[src/rtl/multicycle_ctrl_pkg.sv]
// Shared definitions for the multicycle controller: state encoding, writeback
// source codes, decoder one-hot bit positions and the registered opcode class.
package multicycle_ctrl_pkg;

    typedef enum logic [2:0] {
        S_IDLE    = 3'd0,
        S_FETCH   = 3'd1,
        S_DECODE  = 3'd2,
        S_EXEC    = 3'd3,
        S_MEM     = 3'd4,
        S_WB      = 3'd5,
        S_WAIT_IN = 3'd6
    } state_t;

    localparam logic [1:0] WB_ALU   = 2'd0;
    localparam logic [1:0] WB_DMEM  = 2'd1;
    localparam logic [1:0] WB_INPUT = 2'd2;
    localparam logic [1:0] WB_IMM   = 2'd3;

    localparam int DEC_W      = 23;
    localparam int BIT_NOOP   = 0;
    localparam int BIT_IN_LO  = 1;
    localparam int BIT_IN_HI  = 4;
    localparam int BIT_ALU_NF = 5;
    localparam int BIT_LOADI  = 6;
    localparam int BIT_LD_LO  = 11;
    localparam int BIT_LD_HI  = 12;
    localparam int BIT_ST_LO  = 13;
    localparam int BIT_ST_HI  = 14;
    localparam int BIT_CMP    = 17;
    localparam int BIT_JUMP   = 18;
    localparam int BIT_BRE    = 19;
    localparam int BIT_BRNE   = 20;
    localparam int BIT_BRG    = 21;
    localparam int BIT_BRGE   = 22;

    localparam logic [DEC_W-1:0] MASK_INPUT = 23'h00001E;
    localparam logic [DEC_W-1:0] MASK_ALU   = 23'h0187E0;  // bits 5-10, 15-16
    localparam logic [DEC_W-1:0] MASK_LOAD  = 23'h001800;
    localparam logic [DEC_W-1:0] MASK_STORE = 23'h006000;
    localparam logic [DEC_W-1:0] MASK_BR    = 23'h780000;

    typedef enum logic [3:0] {
        CLS_NOOP, CLS_INPUT, CLS_ALU, CLS_ALU_NF, CLS_LOADI,
        CLS_CMP, CLS_LOAD, CLS_STORE, CLS_JUMP, CLS_BR
    } cls_t;

    // Anything that is not exactly one-hot decays to NOOP.
    function automatic cls_t classify(input logic [DEC_W-1:0] d);
        cls_t c;
        c = CLS_NOOP;
        if (d == '0 || (d & (d - 1'b1)) != '0) c = CLS_NOOP;
        else if (d[BIT_NOOP])             c = CLS_NOOP;
        else if ((d & MASK_INPUT) != '0)  c = CLS_INPUT;
        else if (d[BIT_ALU_NF])           c = CLS_ALU_NF;
        else if (d[BIT_LOADI])            c = CLS_LOADI;
        else if ((d & MASK_ALU) != '0)    c = CLS_ALU;
        else if (d[BIT_CMP])              c = CLS_CMP;
        else if ((d & MASK_LOAD) != '0)   c = CLS_LOAD;
        else if ((d & MASK_STORE) != '0)  c = CLS_STORE;
        else if (d[BIT_JUMP])             c = CLS_JUMP;
        else if ((d & MASK_BR) != '0)     c = CLS_BR;
        return c;
    endfunction

endpackage

[src/rtl/branch_eval.sv]
// Branch condition evaluator: ALU flags plus branch one-hot (BRE, BRNE, BRG, BRGE) -> taken.
module branch_eval (
    input  logic       i_flag_z,
    input  logic       i_flag_n,
    input  logic       i_flag_o,
    input  logic [3:0] i_br_onehot,
    output logic       o_taken
);
    logic w_ge;

    assign w_ge    = (i_flag_n == i_flag_o);
    assign o_taken = (i_br_onehot[0] &  i_flag_z)
                   | (i_br_onehot[1] & ~i_flag_z)
                   | (i_br_onehot[2] & ~i_flag_z & w_ge)
                   | (i_br_onehot[3] &  w_ge);
endmodule

[src/rtl/multicycle_ctrl.sv]
// Multicycle CPU control FSM: sequences fetch/decode/execute/memory/writeback and
// an input-wait state with timeout; all strobes decode from state and opcode class.
module multicycle_ctrl
    import multicycle_ctrl_pkg::*;
#(
    parameter int IN_TIMEOUT = 255,
    parameter int OPW        = 8
) (
    input  logic             clk,
    input  logic             reset,
    input  logic             run,
    input  logic             step,
    input  logic [OPW-1:0]   opcode_in,
    input  logic [22:0]      dec_onehot,
    input  logic             flag_z,
    input  logic             flag_n,
    input  logic             flag_o,
    input  logic             in_valid,
    output logic [OPW-1:0]   opcode_ir,
    output logic             dec_en,
    output logic             imem_re,
    output logic             ir_we,
    output logic             pc_we,
    output logic             pc_sel,
    output logic             reg_re,
    output logic             alu_en,
    output logic             flags_we,
    output logic             dmem_re,
    output logic             dmem_we,
    output logic             reg_we,
    output logic [1:0]       wb_sel,
    output logic             in_ready,
    output logic             in_timeout,
    output logic [2:0]       state
);
    localparam int CNT_W = $clog2(IN_TIMEOUT + 1);
    localparam logic [CNT_W-1:0] CNT_LAST = CNT_W'(IN_TIMEOUT - 1);

    state_t           r_state;
    state_t           w_next;
    state_t           w_end;
    cls_t             r_cls;
    cls_t             w_cls;
    logic [3:0]       r_br;
    logic [OPW-1:0]   r_ir;
    logic [CNT_W-1:0] r_cnt;
    logic             r_timeout;
    logic             w_taken;
    logic             w_cnt_last;

    assign w_cls      = classify(dec_onehot);
    assign w_end      = run ? S_FETCH : S_IDLE;
    assign w_cnt_last = (r_cnt == CNT_LAST);
    assign opcode_ir  = r_ir;
    assign in_timeout = r_timeout;
    assign state      = r_state;

    branch_eval u_branch_eval (
        .i_flag_z    (flag_z),
        .i_flag_n    (flag_n),
        .i_flag_o    (flag_o),
        .i_br_onehot (r_br),
        .o_taken     (w_taken)
    );

    always_ff @(posedge clk or posedge reset) begin
        if (reset) begin
            r_state   <= S_IDLE;
            r_ir      <= '0;
            r_cls     <= CLS_NOOP;
            r_br      <= '0;
            r_cnt     <= '0;
            r_timeout <= 1'b0;
        end else begin
            r_state <= w_next;
            if (r_state == S_FETCH) r_ir <= opcode_in;
            if (r_state == S_DECODE) begin
                r_cls <= w_cls;
                r_br  <= dec_onehot[BIT_BRGE:BIT_BRE];
                r_cnt <= '0;
            end
            if (r_state == S_WAIT_IN) begin
                r_cnt <= r_cnt + 1'b1;
                if (!in_valid && w_cnt_last) r_timeout <= 1'b1;
            end
        end
    end

    always_comb begin
        w_next   = r_state;
        dec_en   = 1'b0;
        imem_re  = 1'b0;
        ir_we    = 1'b0;
        pc_we    = 1'b0;
        pc_sel   = 1'b0;
        reg_re   = 1'b0;
        alu_en   = 1'b0;
        flags_we = 1'b0;
        dmem_re  = 1'b0;
        dmem_we  = 1'b0;
        reg_we   = 1'b0;
        wb_sel   = WB_ALU;
        in_ready = 1'b0;
        case (r_state)
            S_IDLE: if (run || step) w_next = S_FETCH;
            S_FETCH: begin
                imem_re = 1'b1;
                ir_we   = 1'b1;
                pc_we   = 1'b1;
                w_next  = S_DECODE;
            end
            S_DECODE: begin
                dec_en = 1'b1;
                reg_re = 1'b1;
                case (w_cls)
                    CLS_NOOP:  w_next = w_end;
                    CLS_INPUT: w_next = S_WAIT_IN;
                    default:   w_next = S_EXEC;
                endcase
            end
            S_EXEC: begin
                w_next = w_end;
                case (r_cls)
                    CLS_ALU: begin
                        alu_en   = 1'b1;
                        flags_we = 1'b1;
                        w_next   = S_WB;
                    end
                    CLS_ALU_NF, CLS_LOADI: begin
                        alu_en = 1'b1;
                        w_next = S_WB;
                    end
                    CLS_CMP: begin
                        alu_en   = 1'b1;
                        flags_we = 1'b1;
                    end
                    CLS_LOAD, CLS_STORE: w_next = S_MEM;
                    CLS_JUMP: begin
                        pc_we  = 1'b1;
                        pc_sel = 1'b1;
                    end
                    CLS_BR: begin
                        pc_we  = w_taken;
                        pc_sel = w_taken;
                    end
                    default: ;
                endcase
            end
            S_MEM: begin
                if (r_cls == CLS_LOAD) begin
                    dmem_re = 1'b1;
                    w_next  = S_WB;
                end else begin
                    dmem_we = 1'b1;
                    w_next  = w_end;
                end
            end
            S_WB: begin
                reg_we = 1'b1;
                w_next = w_end;
                case (r_cls)
                    CLS_LOAD:  wb_sel = WB_DMEM;
                    CLS_INPUT: wb_sel = WB_INPUT;
                    CLS_LOADI: wb_sel = WB_IMM;
                    default:   wb_sel = WB_ALU;
                endcase
            end
            S_WAIT_IN: begin
                in_ready = 1'b1;
                if (in_valid || w_cnt_last) w_next = S_WB;
            end
            default: w_next = S_IDLE;
        endcase
    end
endmodule

[config.mk]
export PLATFORM = asap7
export DESIGN_NAME = multicycle_ctrl
export DESIGN_NICKNAME = d
export VERILOG_FILES = /design/src/rtl/multicycle_ctrl_pkg.sv /design/src/rtl/branch_eval.sv /design/src/rtl/multicycle_ctrl.sv
export SDC_FILE = /design/constraint.sdc
export NUM_CORES = 1
export LEC_CHECK = 0
export BUFFER_PORTS_ARGS = -buffer_cell BUFx2_ASAP7_75t_R
export CAP_MARGIN = 40
export CORE_MARGIN = 1
export CORE_UTILIZATION = 50
export CORNER = WC
export DETAILED_ROUTE_END_ITERATION = 7
export GPL_TIMING_DRIVEN = 0
export PLACE_DENSITY = 0.88
export SYNTH_ARGS = -nofsm -noshare
export SYNTH_HDL_FRONTEND = slang
export SYNTH_HIERARCHICAL = 1
export SYNTH_MINIMUM_KEEP_SIZE = 0
export SYNTH_SLANG_ARGS = --single-unit
[constraint.sdc]
# times in ps, capacitances in fF
create_clock -name clk -period 741 [get_ports clk]
set_input_delay 74.1 -clock clk [delete_from_list [all_inputs] [get_ports clk]]
set_output_delay 74.1 -clock clk [all_outputs]
set_load 1 [all_outputs]
* Yosys cells after proc, flatten, opt, wreduce, memory -nomap -nowiden
Index checks and enable logic that the tools add are counted.
Word-level totals: register bits 28, input bits 39, word-level logic and storage cells 96
Cells by class: add/sub/neg operators 2, eq/ne operators 20, multiplexer cells 37, bitwise operators 10, reduce and logical (&&, ||, !) cells 21
Operators with widths (number):
- $reduce_bool 23->1 | 6
- $mux 4 | 11
- $and 23x23->23 | 1
- $logic_not 23->1 | 1
- $sub 23x1->23 const B | 1
- $pmux 3 s7 | 1
- $eq 4x3->1 const B | 4
- $mux 8 | 2
- $mux 1 | 14
- $pmux 3 s2 | 2
- $eq 3x3->1 const B | 3
- $mux 3 | 3
- $add 8x1->8 const B | 1
- $eq 4x1->1 const B | 2
- $eq 4x2->1 const B | 2
- $eq 4x4->1 const B | 2
- $eq 8x8->1 const B | 1
- $eq 3x2->1 const B | 2
- $pmux 2 s3 | 1
- $and 1x1->1 | 5
- $logic_not 4->1 | 1
- $pmux 1 s2 | 2
- $reduce_and 2->1 | 2
- $reduce_or 2->1 | 2
- other kinds (14) | 18

* Longest topological paths before layout
Gate-level depths: netlist of the first run.
depth after elaboration 15, mapped depth 10, depth with buffers taken out 7

* By module
The synthesis of the first run kept the hierarchy.
By module, submodules not included:
- multicycle_ctrl | times used 1, cells an instance 254, area each 31.318 µm², sequential area each 10.614 µm²
- branch_eval | times used 1, cells an instance 5, area each 0.539 µm², sequential area each 0.000 µm²

* Least setup slack after synthesis of the first run
Ideal clock, no wire load.
path type input to register, start input port dec_onehot[0], end register r_state[0], in the netlist state[0], setup time 33.0 ps, arrival 578.4 ps, path slack 129.7 ps, cell stages on the path 10, cell sequence BUFx6f -> OR5x1 -> BUFx6f -> OR4x2 -> AO222x2 -> OR5x1 -> NOR3x2 -> AO21x1 -> AO32x1 -> BUFx3
Between the ends: word-level cells in the longest chain between the ends 8, elaborated cells between the ends (all ways) 11, those cells by class add/sub: 1; eq/ne: 1; mux: 4; bitwise: 1; reduce/logical: 4
Ends and longest elaborated chain:
- start, declared | RTL line multicycle_ctrl.sv:14 | input logic [22:0] dec_onehot,
- $sub 23x1->23 | RTL line multicycle_ctrl_pkg.sv:52 | if (d == '0 || (d & (d - 1'b1)) != '0) c = CLS_NOOP;
- $and 23x23->23 | RTL line multicycle_ctrl_pkg.sv:52
- $reduce_bool 23->1 | RTL line multicycle_ctrl_pkg.sv:52
- $logic_or 1x1->1 | RTL line multicycle_ctrl_pkg.sv:52
- $mux 4 (*) | RTL line multicycle_ctrl_pkg.sv:52
- $eq 4x1->1 or $logic_not 4->1 (tied branches) | RTL line multicycle_ctrl.sv:115 | case (w_cls)
- $pmux 3 s2 (*) | RTL line multicycle_ctrl.sv:115
- $pmux 3 s7 (*) | RTL line multicycle_ctrl.sv:104 | case (r_state)
- end signal, assigned | RTL line multicycle_ctrl.sv:75 | r_state <= w_next;
- end, declared | RTL line multicycle_ctrl.sv:39 | state_t r_state;
Every way passes the cells marked *; elsewhere a longest branch is shown, timed or not. A chain may end at the register's enable or synchronous reset.

* Worst setup path after layout of the first run
start register r_state[2], in the netlist state[2], end output port pc_we
Between the ends: word-level cells in the longest chain between the ends 2, elaborated cells between the ends (all ways) 3, those cells by class eq/ne: 2; mux: 1
Ends and longest elaborated chain:
- $eq 3x2->1 or $eq 3x1->1 (tied branches) | RTL line multicycle_ctrl.sv:104
- $pmux 1 s2 (*) | RTL line multicycle_ctrl.sv:104
- end, declared | RTL line multicycle_ctrl.sv:23 | output logic pc_we,
Marked as above.

==> results of run 1 <==
[synth_stat cells (3+ instances only)]
master | instances | share of area [%]
INVx1_ASAP7_75t_R | 35 | 4.8
AND2x2_ASAP7_75t_R | 5 | 1.4
OR5x1_ASAP7_75t_R | 4 | 1.5
OR4x2_ASAP7_75t_R | 7 | 2.6
DFFASRHQNx1_ASAP7_75t_R | 28 | 33
AND4x1_ASAP7_75t_R | 6 | 1.9
OR3x1_ASAP7_75t_R | 18 | 4.9
NAND2x1_ASAP7_75t_R | 7 | 1.9
AO32x1_ASAP7_75t_R | 3 | 1.1
OR2x2_ASAP7_75t_R | 22 | 6.0
BUFx2_ASAP7_75t_R | 10 | 2.3
AND3x1_ASAP7_75t_R | 14 | 3.8
OAI21x1_ASAP7_75t_R | 4 | 1.5
NOR2x1_ASAP7_75t_R | 9 | 2.5
AO21x1_ASAP7_75t_R | 18 | 4.9
OA21x2_ASAP7_75t_R | 28 | 9.0
OR4x1_ASAP7_75t_R | 14 | 4.5
[cells by family after synthesis]
kind of cell             count (synthesis)
AND/OR/NAND/NOR                        111
AO/OA/AOI/OAI                           65
buffers and inverters                   48
flip-flops                              28
XOR/XNOR                                 5
adder cells (fa/ha/maj)                  1
other                                    1
[per-layer routing]
layer | wire, microns | up-vias | part of all wire (%)
M7 | 0 | - | 0
M6 | 0 | 0 | 0
M5 | 21 | 0 | 3.3
M4 | 80 | 21 | 12
M3 | 312 | 176 | 48
M2 | 230 | 1403 | 36
M1 | - | 1072 | -
[power groups by stage]
stage,Combinational [mW],Clock [mW],Sequential (mW)
floorplan,0.0861,0,0.0604
global placement,0.110,0,0.0613
detailed placement,0.112,0,0.0615
CTS,0.112,0.0170,0.0604
global route,0.118,0.0181,0.0613
finish,0.112,0.0168,0.0604
[flip-flops by register name (all words and copies together) (netlist names)]
register / cells
r_cls: 4
opcode_ir: 8
r_br: 4
in_timeout: 1
r_cnt: 8
state: 3
[final cells by class]
cell class | instances | area (sq um) | area share [%]
clock buffers | 4 | 0.394 | 0.989
tie cells | 28 | 1.22 | 3.08
inverters | 35 | 1.55 | 3.88
flip-flops and latches | 28 | 10.6 | 26.7
repair buffers | 63 | 4.67 | 11.7
multi-input cells | 182 | 18.6 | 46.6
plain buffers | 13 | 1.11 | 2.78
well taps | 58 | 1.69 | 4.25
[worst paths after layout]
| check | depth (start not counted) | slack (ps) | to | startpoint |
|---|---|---|---|---|
| setup / recovery | 7 | 156 | pc_we | state[2] |
| hold / removal | 2 | 6 | r_cnt[4] | reset |
| setup reg to reg | 7 | 285 | state[0] | state[0] |
| hold reg to reg | 1 | 81 | in_timeout | in_timeout |
| max in group asynchronous | 3 | 636 | r_cls[0] | reset |
| min in group clk | 3 | 16 | in_timeout | in_valid |
[per-stage QoR]
stage                     std cells  worst slack [ps]  hold WS (ps)  instance area (sq um)  utilization, %
after floorplan                 286               130          77.6                   33.0               -
after global placement          406               111          80.8                   39.2            63.1
after detailed placement        407               110          83.3                   39.4            63.4
after CTS                       411               156          7.36                   39.8            64.0
after global routing            411               130          4.54                   39.8            64.0
final                           411               156          5.98                   39.8            64.0
[critical path: stages (launching register included)]
cell	delay, ps
DFFASRHQNx1_ASAP7_75t_R	93
BUFx2_ASAP7_75t_R	48
INVx1_ASAP7_75t_R	49
OR3x1_ASAP7_75t_R	52
BUFx2_ASAP7_75t_R	47
INVx1_ASAP7_75t_R	63
OR2x2_ASAP7_75t_R	53
BUFx2_ASAP7_75t_R	27
==> qor.txt, run 1 <==
======================================================================================
Run status                                                                finished, final reports clean
Global routing usage summed across all routing layers                            8.11%
Post-Route Setup TNS                                                              0 ps
Share of post-route cells with drive strength above 1                            44.2%
Die Area                                                                    99.6 sq um
Total power divided by cell area                                          4750 nW/um^2
Peak Freq                                                                     1.71 GHz
LEAKAGE                                                                         411 nW
Number of top-level design ports                                                    65
Max-slew violations                                                                  0
Share of flip-flops with an asynchronous set or reset after synthesis             100%
Min cycle time layout                                                           585 ps
Maximum fanout along the worst path                                                 11
Hold Buf Count CTS                                                                   0
Commonest non-fill, non-tap cells in the layout                           BUFx2_ASAP7_75t_R, INVx1_ASAP7_75t_R, OA21x2_ASAP7_75t_R, DFFASRHQNx1_ASAP7_75t_R, TIEHIx1_ASAP7_75t_R
Drt first pass iters                                                                 4
Portion of total power attributed to the clock network                            8.9%
Worst hold-check path type                                                primary input to asynchronous set/reset pin
Endpoints failing hold                                                               0
Compound-gate portion of the synthesized area                                    21.6%
Kind of capture point of the worst setup path                               output pin
Standard-cell row count                                                             29
Global Route M2 Usage                                                            17.9%
Xor/xnor cell area share of the yosys netlist                                    2.56%
Critical path startpoint category                                            flip-flop
Instance count of the mapped netlist                                               259
Mean number of vias per cell                                                      6.50
DIE HEIGHT                                                                9.98 microns
Effective utilization at floorplan                                               51.3%
Number of nets at the end of the flow                                              393
Clock buffers created by TritonCTS                                                   3
WL/cell                                                                   1.57 microns
Yosys warnings                                                                      33
Placeable core area                                                         62.2 sq um
Post-Syn Area per Cell                                                     0.123 sq um
Combinational fraction of design power                                           59.1%
Switching power summed over all nets                                         0.0700 mW
Flops & latches, synth                                                              28
Final number of setup-violating endpoints                                            0
Dominant combinational cell family by area after synthesis                simple AND/OR/NAND/NOR gates
Max-cap violations                                                                   0
Transition at the pin with the smallest max-transition slack                    109 ps
Leading cell type in the layout, fill and taps excluded                   BUFx2_ASAP7_75t_R
Number of buffers added on ports                                                    62
Final Cycle Share                                                                79.0%
Clock latency reported for the late side of the worst-skew pair                  76 ps
Residual overflow from global routing                                                0
Count of routing violations after the opening detailed-route iteration              56
Number of gates given a new drive strength after cts                                 0
Ant diodes                                                                           0
Total wire length                                                          644 microns
Worst relative slew slack                                                        66.0%
Fillcell total                                                                     358
M4 GRT Util                                                                      2.47%
Adder-cell share of the synthesized area                                        0.412%
Clock transition at the registers of the reported paths                          72 ps
Via count                                                                         2672
Pin count of the biggest net entering global routing                                17
DRC viols                                                                            0
M3 layer usage reported by global route                                          16.5%
Horiz. Die Dim                                                            9.98 microns
Number of distinct standard cells referenced by the synthesized netlist             37
Layout Skew                                                                    8.47 ps
Commonest register cell after synthesis                                   DFFASRHQNx1_ASAP7_75t_R
Maximum number of buffers from clock root to sink                                    2
Combined area of all synthesized cells                                      31.9 sq um
CTS H-Tree Depth                                                                     1
Worst EP required                                                               667 ps
Post-detailed-placement half-perimeter wirelength                          536 microns
Type of the worst setup path                                              flip-flop to output pin
CTS tree                                                                         built
Vias in the first global route                                                    2553
Clock root buffer master                                                  BUFx2_ASAP7_75t_R
Internal power                                                                0.119 mW
Relative contribution of sequential cells to total power                         32.0%
WP data arrival                                                                 511 ps
Share of synthesized cell area in and, or, nand and nor gates                    33.7%
Layer with the highest usage                                                        M2
Wire length of the first global-routing pass                              1090 microns
Antenna-violating nets left                                                          0
RSZ-0062 raised after global routing                                                no
Portion of the post-synthesis area used by sequential elements                   33.3%
Area added between synthesis and finish                                          24.9%
PnR Total Power                                                               0.189 mW
Post CTS Setup Buffer Count                                                          0
# clock sinks                                                                       28
Largest vdd supply drop                                                        1.32 mV
Gpl congestion                                                                   0.550
Share of total power consumed by net switching                                   37.0%
======================================================================================
No activity file was read; power rests on OpenSTA's default activity.
==> run 2: changes to the inputs <==
--- a/config.mk
+++ b/config.mk
@@ -8,11 +8,11 @@
 export BUFFER_PORTS_ARGS = -buffer_cell BUFx2_ASAP7_75t_R
 export CAP_MARGIN = 40
 export CORE_MARGIN = 1
-export CORE_UTILIZATION = 50
+export CORE_UTILIZATION = 49
 export CORNER = WC
 export DETAILED_ROUTE_END_ITERATION = 7
 export GPL_TIMING_DRIVEN = 0
-export PLACE_DENSITY = 0.88
+export PLACE_DENSITY = 0.89
 export SYNTH_ARGS = -nofsm -noshare
 export SYNTH_HDL_FRONTEND = slang
 export SYNTH_HIERARCHICAL = 1
==> constraint.sdc (replaced) <==
# times in ps, capacitances in fF
create_clock -name clk -period 480 [get_ports clk]
set_input_delay 48 -clock clk [delete_from_list [all_inputs] [get_ports clk]]
set_output_delay 48 -clock clk [all_outputs]
set_load 1 [all_outputs]
==> qor.txt, run 2 (synthesized netlist as in run 1, its figures left out) <==
=====================================================================================
Run status                                                               finished, final reports clean
Leading cell type in the layout, fill and taps excluded                  BUFx2_ASAP7_75t_R
Drt first pass iters                                                                4   unchanged
Cells along the critical path                                            BUFx4f > OR5x1 > BUFx6f > OR4x2 > AO222x2 > OR5x1 > NOR3x2 > BUFx6f > AO21x1 > OA21x2
Number of top-level design ports                                                   65   unchanged
Critical path startpoint category                                        primary input
Effective utilization at floorplan                                              50.9%   -0.35 points
Share of post-route cells with drive strength above 1                           46.1%   +1.9 points
Global routing usage summed across all routing layers                           8.04%   -0.071 points
Post-Route Setup TNS                                                             0 ps   unchanged
Clock transition at the registers of the reported paths                         69 ps   -3 ps
Combinational fraction of design power                                          60.7%   +1.6 points
Portion of total power attributed to the clock network                           8.7%   -0.2 points
Clock root buffer master                                                 BUFx2_ASAP7_75t_R
Ant diodes                                                                          0   unchanged
Via count                                                                        2742   +2.6%
Number of nets at the end of the flow                                             402   +2.3%
Number of buffers added on ports                                                   62   unchanged
Commonest non-fill, non-tap cells in the layout                          BUFx2_ASAP7_75t_R, INVx1_ASAP7_75t_R, OA21x2_ASAP7_75t_R, DFFASRHQNx1_ASAP7_75t_R, TIEHIx1_ASAP7_75t_R
Antenna-violating nets left                                                         0   unchanged
Post-layout instance count excluding filler cells                                 420   +2.2%
Routed length on M2                                                       240 microns   +4.3%
Min cycle time layout                                                          470 ps
Worst EP required                                                              530 ps   -137 ps
DIE HEIGHT                                                               10.1 microns   +0.81%
Vias in the first global route                                                   2539   -0.55%
Residual overflow from global routing                                               0   unchanged
Share of total power consumed by net switching                                  37.1%   +0.051 points
Max-cap violations                                                                  0   unchanged
Max-slew violations                                                                 0   unchanged
Wire length of the first global-routing pass                             1090 microns   +0.18%
Delay of the slowest critical-path stage                                        77 ps   -16 ps
Transition at the pin with the smallest max-transition slack                   106 ps   -3.06 ps
M4 wire length                                                             78 microns   -2.5%
LEAKAGE                                                                        446 nW   +8.7%
Mean number of vias per cell                                                     6.53   +0.42%
Layout Skew                                                                   7.82 ps   -0.651 ps
WL/cell                                                                  1.58 microns   +0.74%
Delay-heaviest family, CP                                                simple AND/OR/NAND/NOR gates
Cell with the largest stage delay on the worst path                      OR5x1_ASAP7_75t_R
WP data arrival                                                                521 ps   +10 ps
Worst hold-check path type                                               primary input to asynchronous set/reset pin
Final number of setup-violating endpoints                                           0   unchanged
Post-detailed-placement half-perimeter wirelength                         520 microns   -2.9%
Internal power                                                               0.187 mW   +57%
CTS tree                                                                        built
Total wire length                                                         663 microns   +3.0%
Critical path buffer and inverter count                                             3   -2
Detail Route M3 WL                                                        324 microns   +3.8%
Gpl congestion                                                                  0.567   +3.0%
CTS H-Tree Depth                                                                    1   unchanged
Placeable core area                                                        62.6 sq um   +0.68%
Kind of capture point of the worst setup path                               flip-flop
Peak Freq                                                                    2.13 GHz
Maximum fanout along the worst path                                                 6   -5
DRC viols                                                                           0   unchanged
Worst relative slew slack                                                       67.0%   +0.96 points
Die Area                                                                    101 sq um   +1.6%
Final Cycle Share                                                               98.0%
Clock latency reported for the late side of the worst-skew pair                 75 ps   about the same
Relative contribution of sequential cells to total power                        30.7%   -1.3 points
Type of the worst setup path                                             primary input to flip-flop
Switching power summed over all nets                                         0.110 mW   +58%
Clock buffers created by TritonCTS                                                  3   unchanged
Area added between synthesis and finish                                         28.9%
Horiz. Die Dim                                                           10.1 microns   +0.81%
Maximum number of buffers from clock root to sink                                   2   unchanged
Endpoints failing hold                                                              0   unchanged
Count of routing violations after the opening detailed-route iteration             60   +7.1%
Total power divided by cell area                                         7240 nW/um^2   +53%
Highest routed layer                                                               M5
Standard-cell row count                                                            29   unchanged
Total placed cells including tap cells                                            407   unchanged
# clock sinks                                                                      28   unchanged
Largest vdd supply drop                                                       1.80 mV   +36%
Pin count of the biggest net entering global routing                               17   unchanged
=====================================================================================
==> run 2: changes by cell type in the layout (fill, tap and decap cells not counted) <==
cell	change
INVx4_ASAP7_75t_R	+1
BUFx3_ASAP7_75t_R	+5
BUFx6f_ASAP7_75t_R	+3
BUFx4f_ASAP7_75t_R	+1
BUFx2_ASAP7_75t_R	-1
INVx3_ASAP7_75t_R	+1
INVx1_ASAP7_75t_R	-2
BUFx12f_ASAP7_75t_R	+1
==> run 2: power groups by stage <==
stage,clock (mW),combinational [mW],sequential (mW)
2_1_floorplan,0,0.133,0.0932
3_5_place_dp,0,0.172,0.0950
6_report,0.0257,0.180,0.0912
5_1_grt,0.0271,0.189,0.0923
3_3_place_gp,0,0.170,0.0945
4_1_cts,0.0259,0.178,0.0909
==> run 2: tightest hold or removal path, stage by stage <==
cell and delay, ps:
BUFx2_ASAP7_75t_R 23, BUFx2_ASAP7_75t_R 28, INVx2_ASAP7_75t_R 44
==> run 2: final timing paths <==
| kind | from | end | slack (ps) | cells past startpoint |
|---|---|---|---|---|
| setup reg to reg | r_cls[2] | state[0] | 61 | 7 |
| max in group asynchronous | reset | state[2] | 376 | 4 |
| hold / removal | reset | in_timeout | 7 | 3 |
| min in group clk | in_valid | in_timeout | 13 | 4 |
| hold reg to reg | in_timeout | in_timeout | 79 | 1 |
| setup / recovery | dec_onehot[2] | r_cls[0] | 10 | 10 |
==> run 2: timing repair <==
item,4_1_cts,5_1_grt
gates cloned,0,0
setup buffers,8,0
gates resized for setup,10,7
hold buffers,2,0
pin swaps,5,7
endpoints found under the hold margin,16,0
endpoints found under the setup margin,12,7
==> run 2: routing by layer <==
layer	up-vias	global-route usage [%]
M1	1091	-
M2	1468	17.7
M3	166	16.8
M4	17	2.19
M5	0	2.32
M6	0	0
M7	-	0
==> run 2: final cells by class <==
cell class / instances / area (sq um)
Sequential cell: 28 / 10.6
Tie cell: 28 / 1.22
Fill cell: 329 / 21.5
Buffer: 12 / 1.30
Inverter: 35 / 1.62
Clock buffer: 4 / 0.394
Tap cell: 58 / 1.69
Multi-Input combinational cell: 182 / 18.6
Timing Repair Buffer: 73 / 5.66
==> run 2: per-stage QoR <==
| stage | hold WS, ps | utilization, % | worst slack, ps | instance area (sq um) | power, mW |
|---|---|---|---|---|---|
| 4_1_cts | 6.02 | 65.2 | 0.700 | 40.8 | 0.295 |
| 3_3_place_gp | 81.0 | 62.9 | -107 | 39.4 | 0.264 |
| 2_1_floorplan | 58.0 | - | -68.6 | 33.2 | 0.226 |
| 5_1_grt | 5.57 | 65.6 | -1.59 | 41.1 | 0.309 |
| 6_report | 7.02 | 65.6 | 9.50 | 41.1 | 0.297 |
| 3_5_place_dp | 80.8 | 63.2 | -108 | 39.5 | 0.267 |
==> run 3: changes to the inputs <==
--- a/config.mk
+++ b/config.mk
@@ -8,11 +8,11 @@
 export BUFFER_PORTS_ARGS = -buffer_cell BUFx2_ASAP7_75t_R
 export CAP_MARGIN = 40
 export CORE_MARGIN = 1
-export CORE_UTILIZATION = 49
+export CORE_UTILIZATION = 35
 export CORNER = WC
 export DETAILED_ROUTE_END_ITERATION = 7
 export GPL_TIMING_DRIVEN = 0
-export PLACE_DENSITY = 0.89
+export PLACE_DENSITY = 0.71
 export SYNTH_ARGS = -nofsm -noshare
 export SYNTH_HDL_FRONTEND = slang
 export SYNTH_HIERARCHICAL = 1
==> qor.txt, run 3 (synthesized netlist as in run 1, its figures left out) <==
=====================================================================================
Violated checks                                                           hold timing
Transition at the pin with the smallest max-transition slack                   103 ps   -2.29 ps
Max-cap violations                                                                  0   unchanged
Standard-cell row count                                                            35   +21%
Residual overflow from global routing                                               0   unchanged
Gpl congestion                                                                  0.549   -3.1%
Post-detailed-placement half-perimeter wirelength                         546 microns   +4.9%
# clock sinks                                                                      28   unchanged
Switching power summed over all nets                                         0.111 mW   +0.33%
Leading cell type in the layout, fill and taps excluded                  BUFx2_ASAP7_75t_R
Relative contribution of sequential cells to total power                        30.5%   -0.2 points
WL/cell                                                                  1.57 microns   -0.81%
Cells along the critical path                                            BUFx3 > OR5x1 > BUFx6f > OR4x2 > AO222x2 > OR5x1 > NOR3x2 > AND4x2 > OA21x2
Horiz. Die Dim                                                           11.5 microns   +15%
Type of the worst setup path                                             primary input to flip-flop
Max-slew violations                                                                 0   unchanged
Ant diodes                                                                          0   unchanged
Total placed cells including tap cells                                            419   +2.9%
Kind of capture point of the worst setup path                               flip-flop
Mean number of vias per cell                                                     6.30   -3.5%
Via count                                                                        2727   -0.55%
Antenna-violating nets left                                                         0   unchanged
Run status                                                               complete, but fails checks
Worst relative slew slack                                                       67.7%   +0.71 points
Detail Route M3 WL                                                        319 microns   -1.5%
Vias in the first global route                                                   2579   +1.6%
Maximum fanout along the worst path                                                 8   +2
Number of buffers added on ports                                                   62   unchanged
Worst EP required                                                              529 ps   about the same
DRC viols                                                                           0   unchanged
Total wire length                                                         678 microns   +2.3%
Post-layout instance count excluding filler cells                                 433   +3.1%
Clock buffers created by TritonCTS                                                  3   unchanged
Wire length of the first global-routing pass                             1140 microns   +4.0%
CTS H-Tree Depth                                                                    1   unchanged
Clock root buffer master                                                 BUFx2_ASAP7_75t_R
Cell with the largest stage delay on the worst path                      OR5x1_ASAP7_75t_R
Critical path startpoint category                                        primary input
Internal power                                                               0.188 mW   +0.76%
Pin count of the biggest net entering global routing                               16   -1
DIE HEIGHT                                                               11.5 microns   +15%
Placeable core area                                                        89.8 sq um   +44%
Die Area                                                                    133 sq um   +32%
Final worst-path setup slack                                                  1.17 ps   -8.33 ps
Combinational fraction of design power                                          60.7%   about the same
Number of top-level design ports                                                   65   unchanged
Final core area utilization                                                     46.1%   -19 points
Delay of the slowest critical-path stage                                        82 ps   +4 ps
Delay-heaviest family, CP                                                simple AND/OR/NAND/NOR gates
Pre-CTS setup slack                                                           -109 ps   -1.63 ps
Peak Freq                                                                    2.09 GHz   -1.7%
Largest vdd supply drop                                                       2.43 mV   +35%
CTS tree                                                                        built
Clock latency reported for the late side of the worst-skew pair                 80 ps   +4 ps
Maximum number of buffers from clock root to sink                                   2   unchanged
Clock transition at the registers of the reported paths                         77 ps   +8 ps
Share of post-route cells with drive strength above 1                           46.6%   +0.42 points
Crit path top cell by count                                              OR5x1_ASAP7_75t_R
Worst hold margin                                                           -0.490 ps   -7.51 ps
Final Cycle Share                                                               99.8%   +1.7 points
Min cycle time layout                                                          479 ps   +8.33 ps
M4 wire length                                                             78 microns   unchanged
Effective utilization at floorplan                                              35.5%   -15 points
Count of routing violations after the opening detailed-route iteration             55   -8.3%
Drt first pass iters                                                                4   unchanged
LEAKAGE                                                                        444 nW   -0.42%
Routed length on M2                                                       262 microns   +9.2%
Endpoints failing hold                                                              1   +1
Commonest non-fill, non-tap cells in the layout                          BUFx2_ASAP7_75t_R, INVx1_ASAP7_75t_R, OA21x2_ASAP7_75t_R, DFFASRHQNx1_ASAP7_75t_R, TIEHIx1_ASAP7_75t_R
PnR Total Power                                                              0.299 mW   +0.60%
Total power divided by cell area                                         7220 nW/um^2   -0.29%
Worst hold-check path type                                               primary input to asynchronous set/reset pin
Portion of total power attributed to the clock network                           8.8%   about the same
Share of total power consumed by net switching                                  37.0%   -0.098 points
WP data arrival                                                                528 ps   +7 ps
Fillcell total                                                                    504   +53%
Number of nets at the end of the flow                                             403   +0.25%
Global routing usage summed across all routing layers                           6.22%   -1.8 points
Final number of setup-violating endpoints                                           0   unchanged
Layout Skew                                                                   12.8 ps   +4.97 ps
Area added between synthesis and finish                                         30.0%
Critical path buffer and inverter count                                             2   -1
=====================================================================================
-- run 3: changes by cell type in the layout (fill, tap and decap cells not counted), sizes merged --
cell  before  now
BUF       89   90
-- run 3: cell type report --
cell class,count,area [sq um],share of cell area [%]
tap,70,2.04,4.93
buffer,12,1.33,3.20
timing repair buffer,74,5.61,13.6
tie,28,1.22,2.96
clock buffer,4,0.394,0.950
inverter,35,1.65,3.98
multi-input combinational,182,18.6,44.8
sequential,28,10.6,25.6
-- run 3: path summary, 6_finish.rpt --
path / slack (ps) / end / cells past startpoint / start
max: 1 / r_cls[2] / 9 / dec_onehot[4]
min: -0.5 / opcode_ir[1] / 3 / reset
max reg2reg: 62 / state[0] / 7 / r_cls[2]
min reg2reg: 78 / in_timeout / 1 / in_timeout
max in group asynchronous: 385 / state[0] / 4 / reset
min in group clk: 6 / in_timeout / 4 / in_valid
-- run 3: power groups by stage --
stage | sequential (mW) | clock, mW | combinational [mW]
2_1_floorplan | 0.0932 | 0 | 0.133
3_3_place_gp | 0.0948 | 0 | 0.171
3_5_place_dp | 0.0951 | 0 | 0.173
4_1_cts | 0.0911 | 0.0266 | 0.179
5_1_grt | 0.0925 | 0.0284 | 0.192
6_report | 0.0912 | 0.0262 | 0.182
-- run 3: per-stage QoR --
step / setup TNS, ps / instance area, sq um / hold WS, ps
6_report: 0 / 41.4 / -0.490
4_1_cts: 0 / 41.1 / 3.68
3_3_place_gp: -637 / 39.7 / 80.9
2_1_floorplan: -361 / 33.2 / 58.0
5_1_grt: -0.488 / 41.4 / 1.02
3_5_place_dp: -638 / 39.9 / 79.8
-- run 3: timing repair --
item | CTS | global route
endpoints found under the setup margin | 13 | 3
hold buffers | 2 | 0
gates resized for setup | 11 | 5
pin swaps | 5 | 0
endpoints found under the hold margin | 15 | 0
setup buffers | 7 | 2
-- run 3: worst reg2reg max path, delay by kind of cell (launching register included) --
| family | cells | stage delay, ps |
|---|---|---|
| buffers and inverters | 2 | 83 |
| DFF | 1 | 98 |
| AOI/OAI and AO/OA | 1 | 35 |
| and+or+nand+nor | 4 | 184 |
-- run 3: layer usage --
| layer | track usage, % | share of wire (%) |
|---|---|---|
| M2 | 14.5 | 39 |
| M3 | 12.1 | 47 |
| M4 | 2.36 | 12 |
| M5 | 1.36 | 2.5 |
| M6 | 0 | 0 |
| M7 | 0 | 0 |
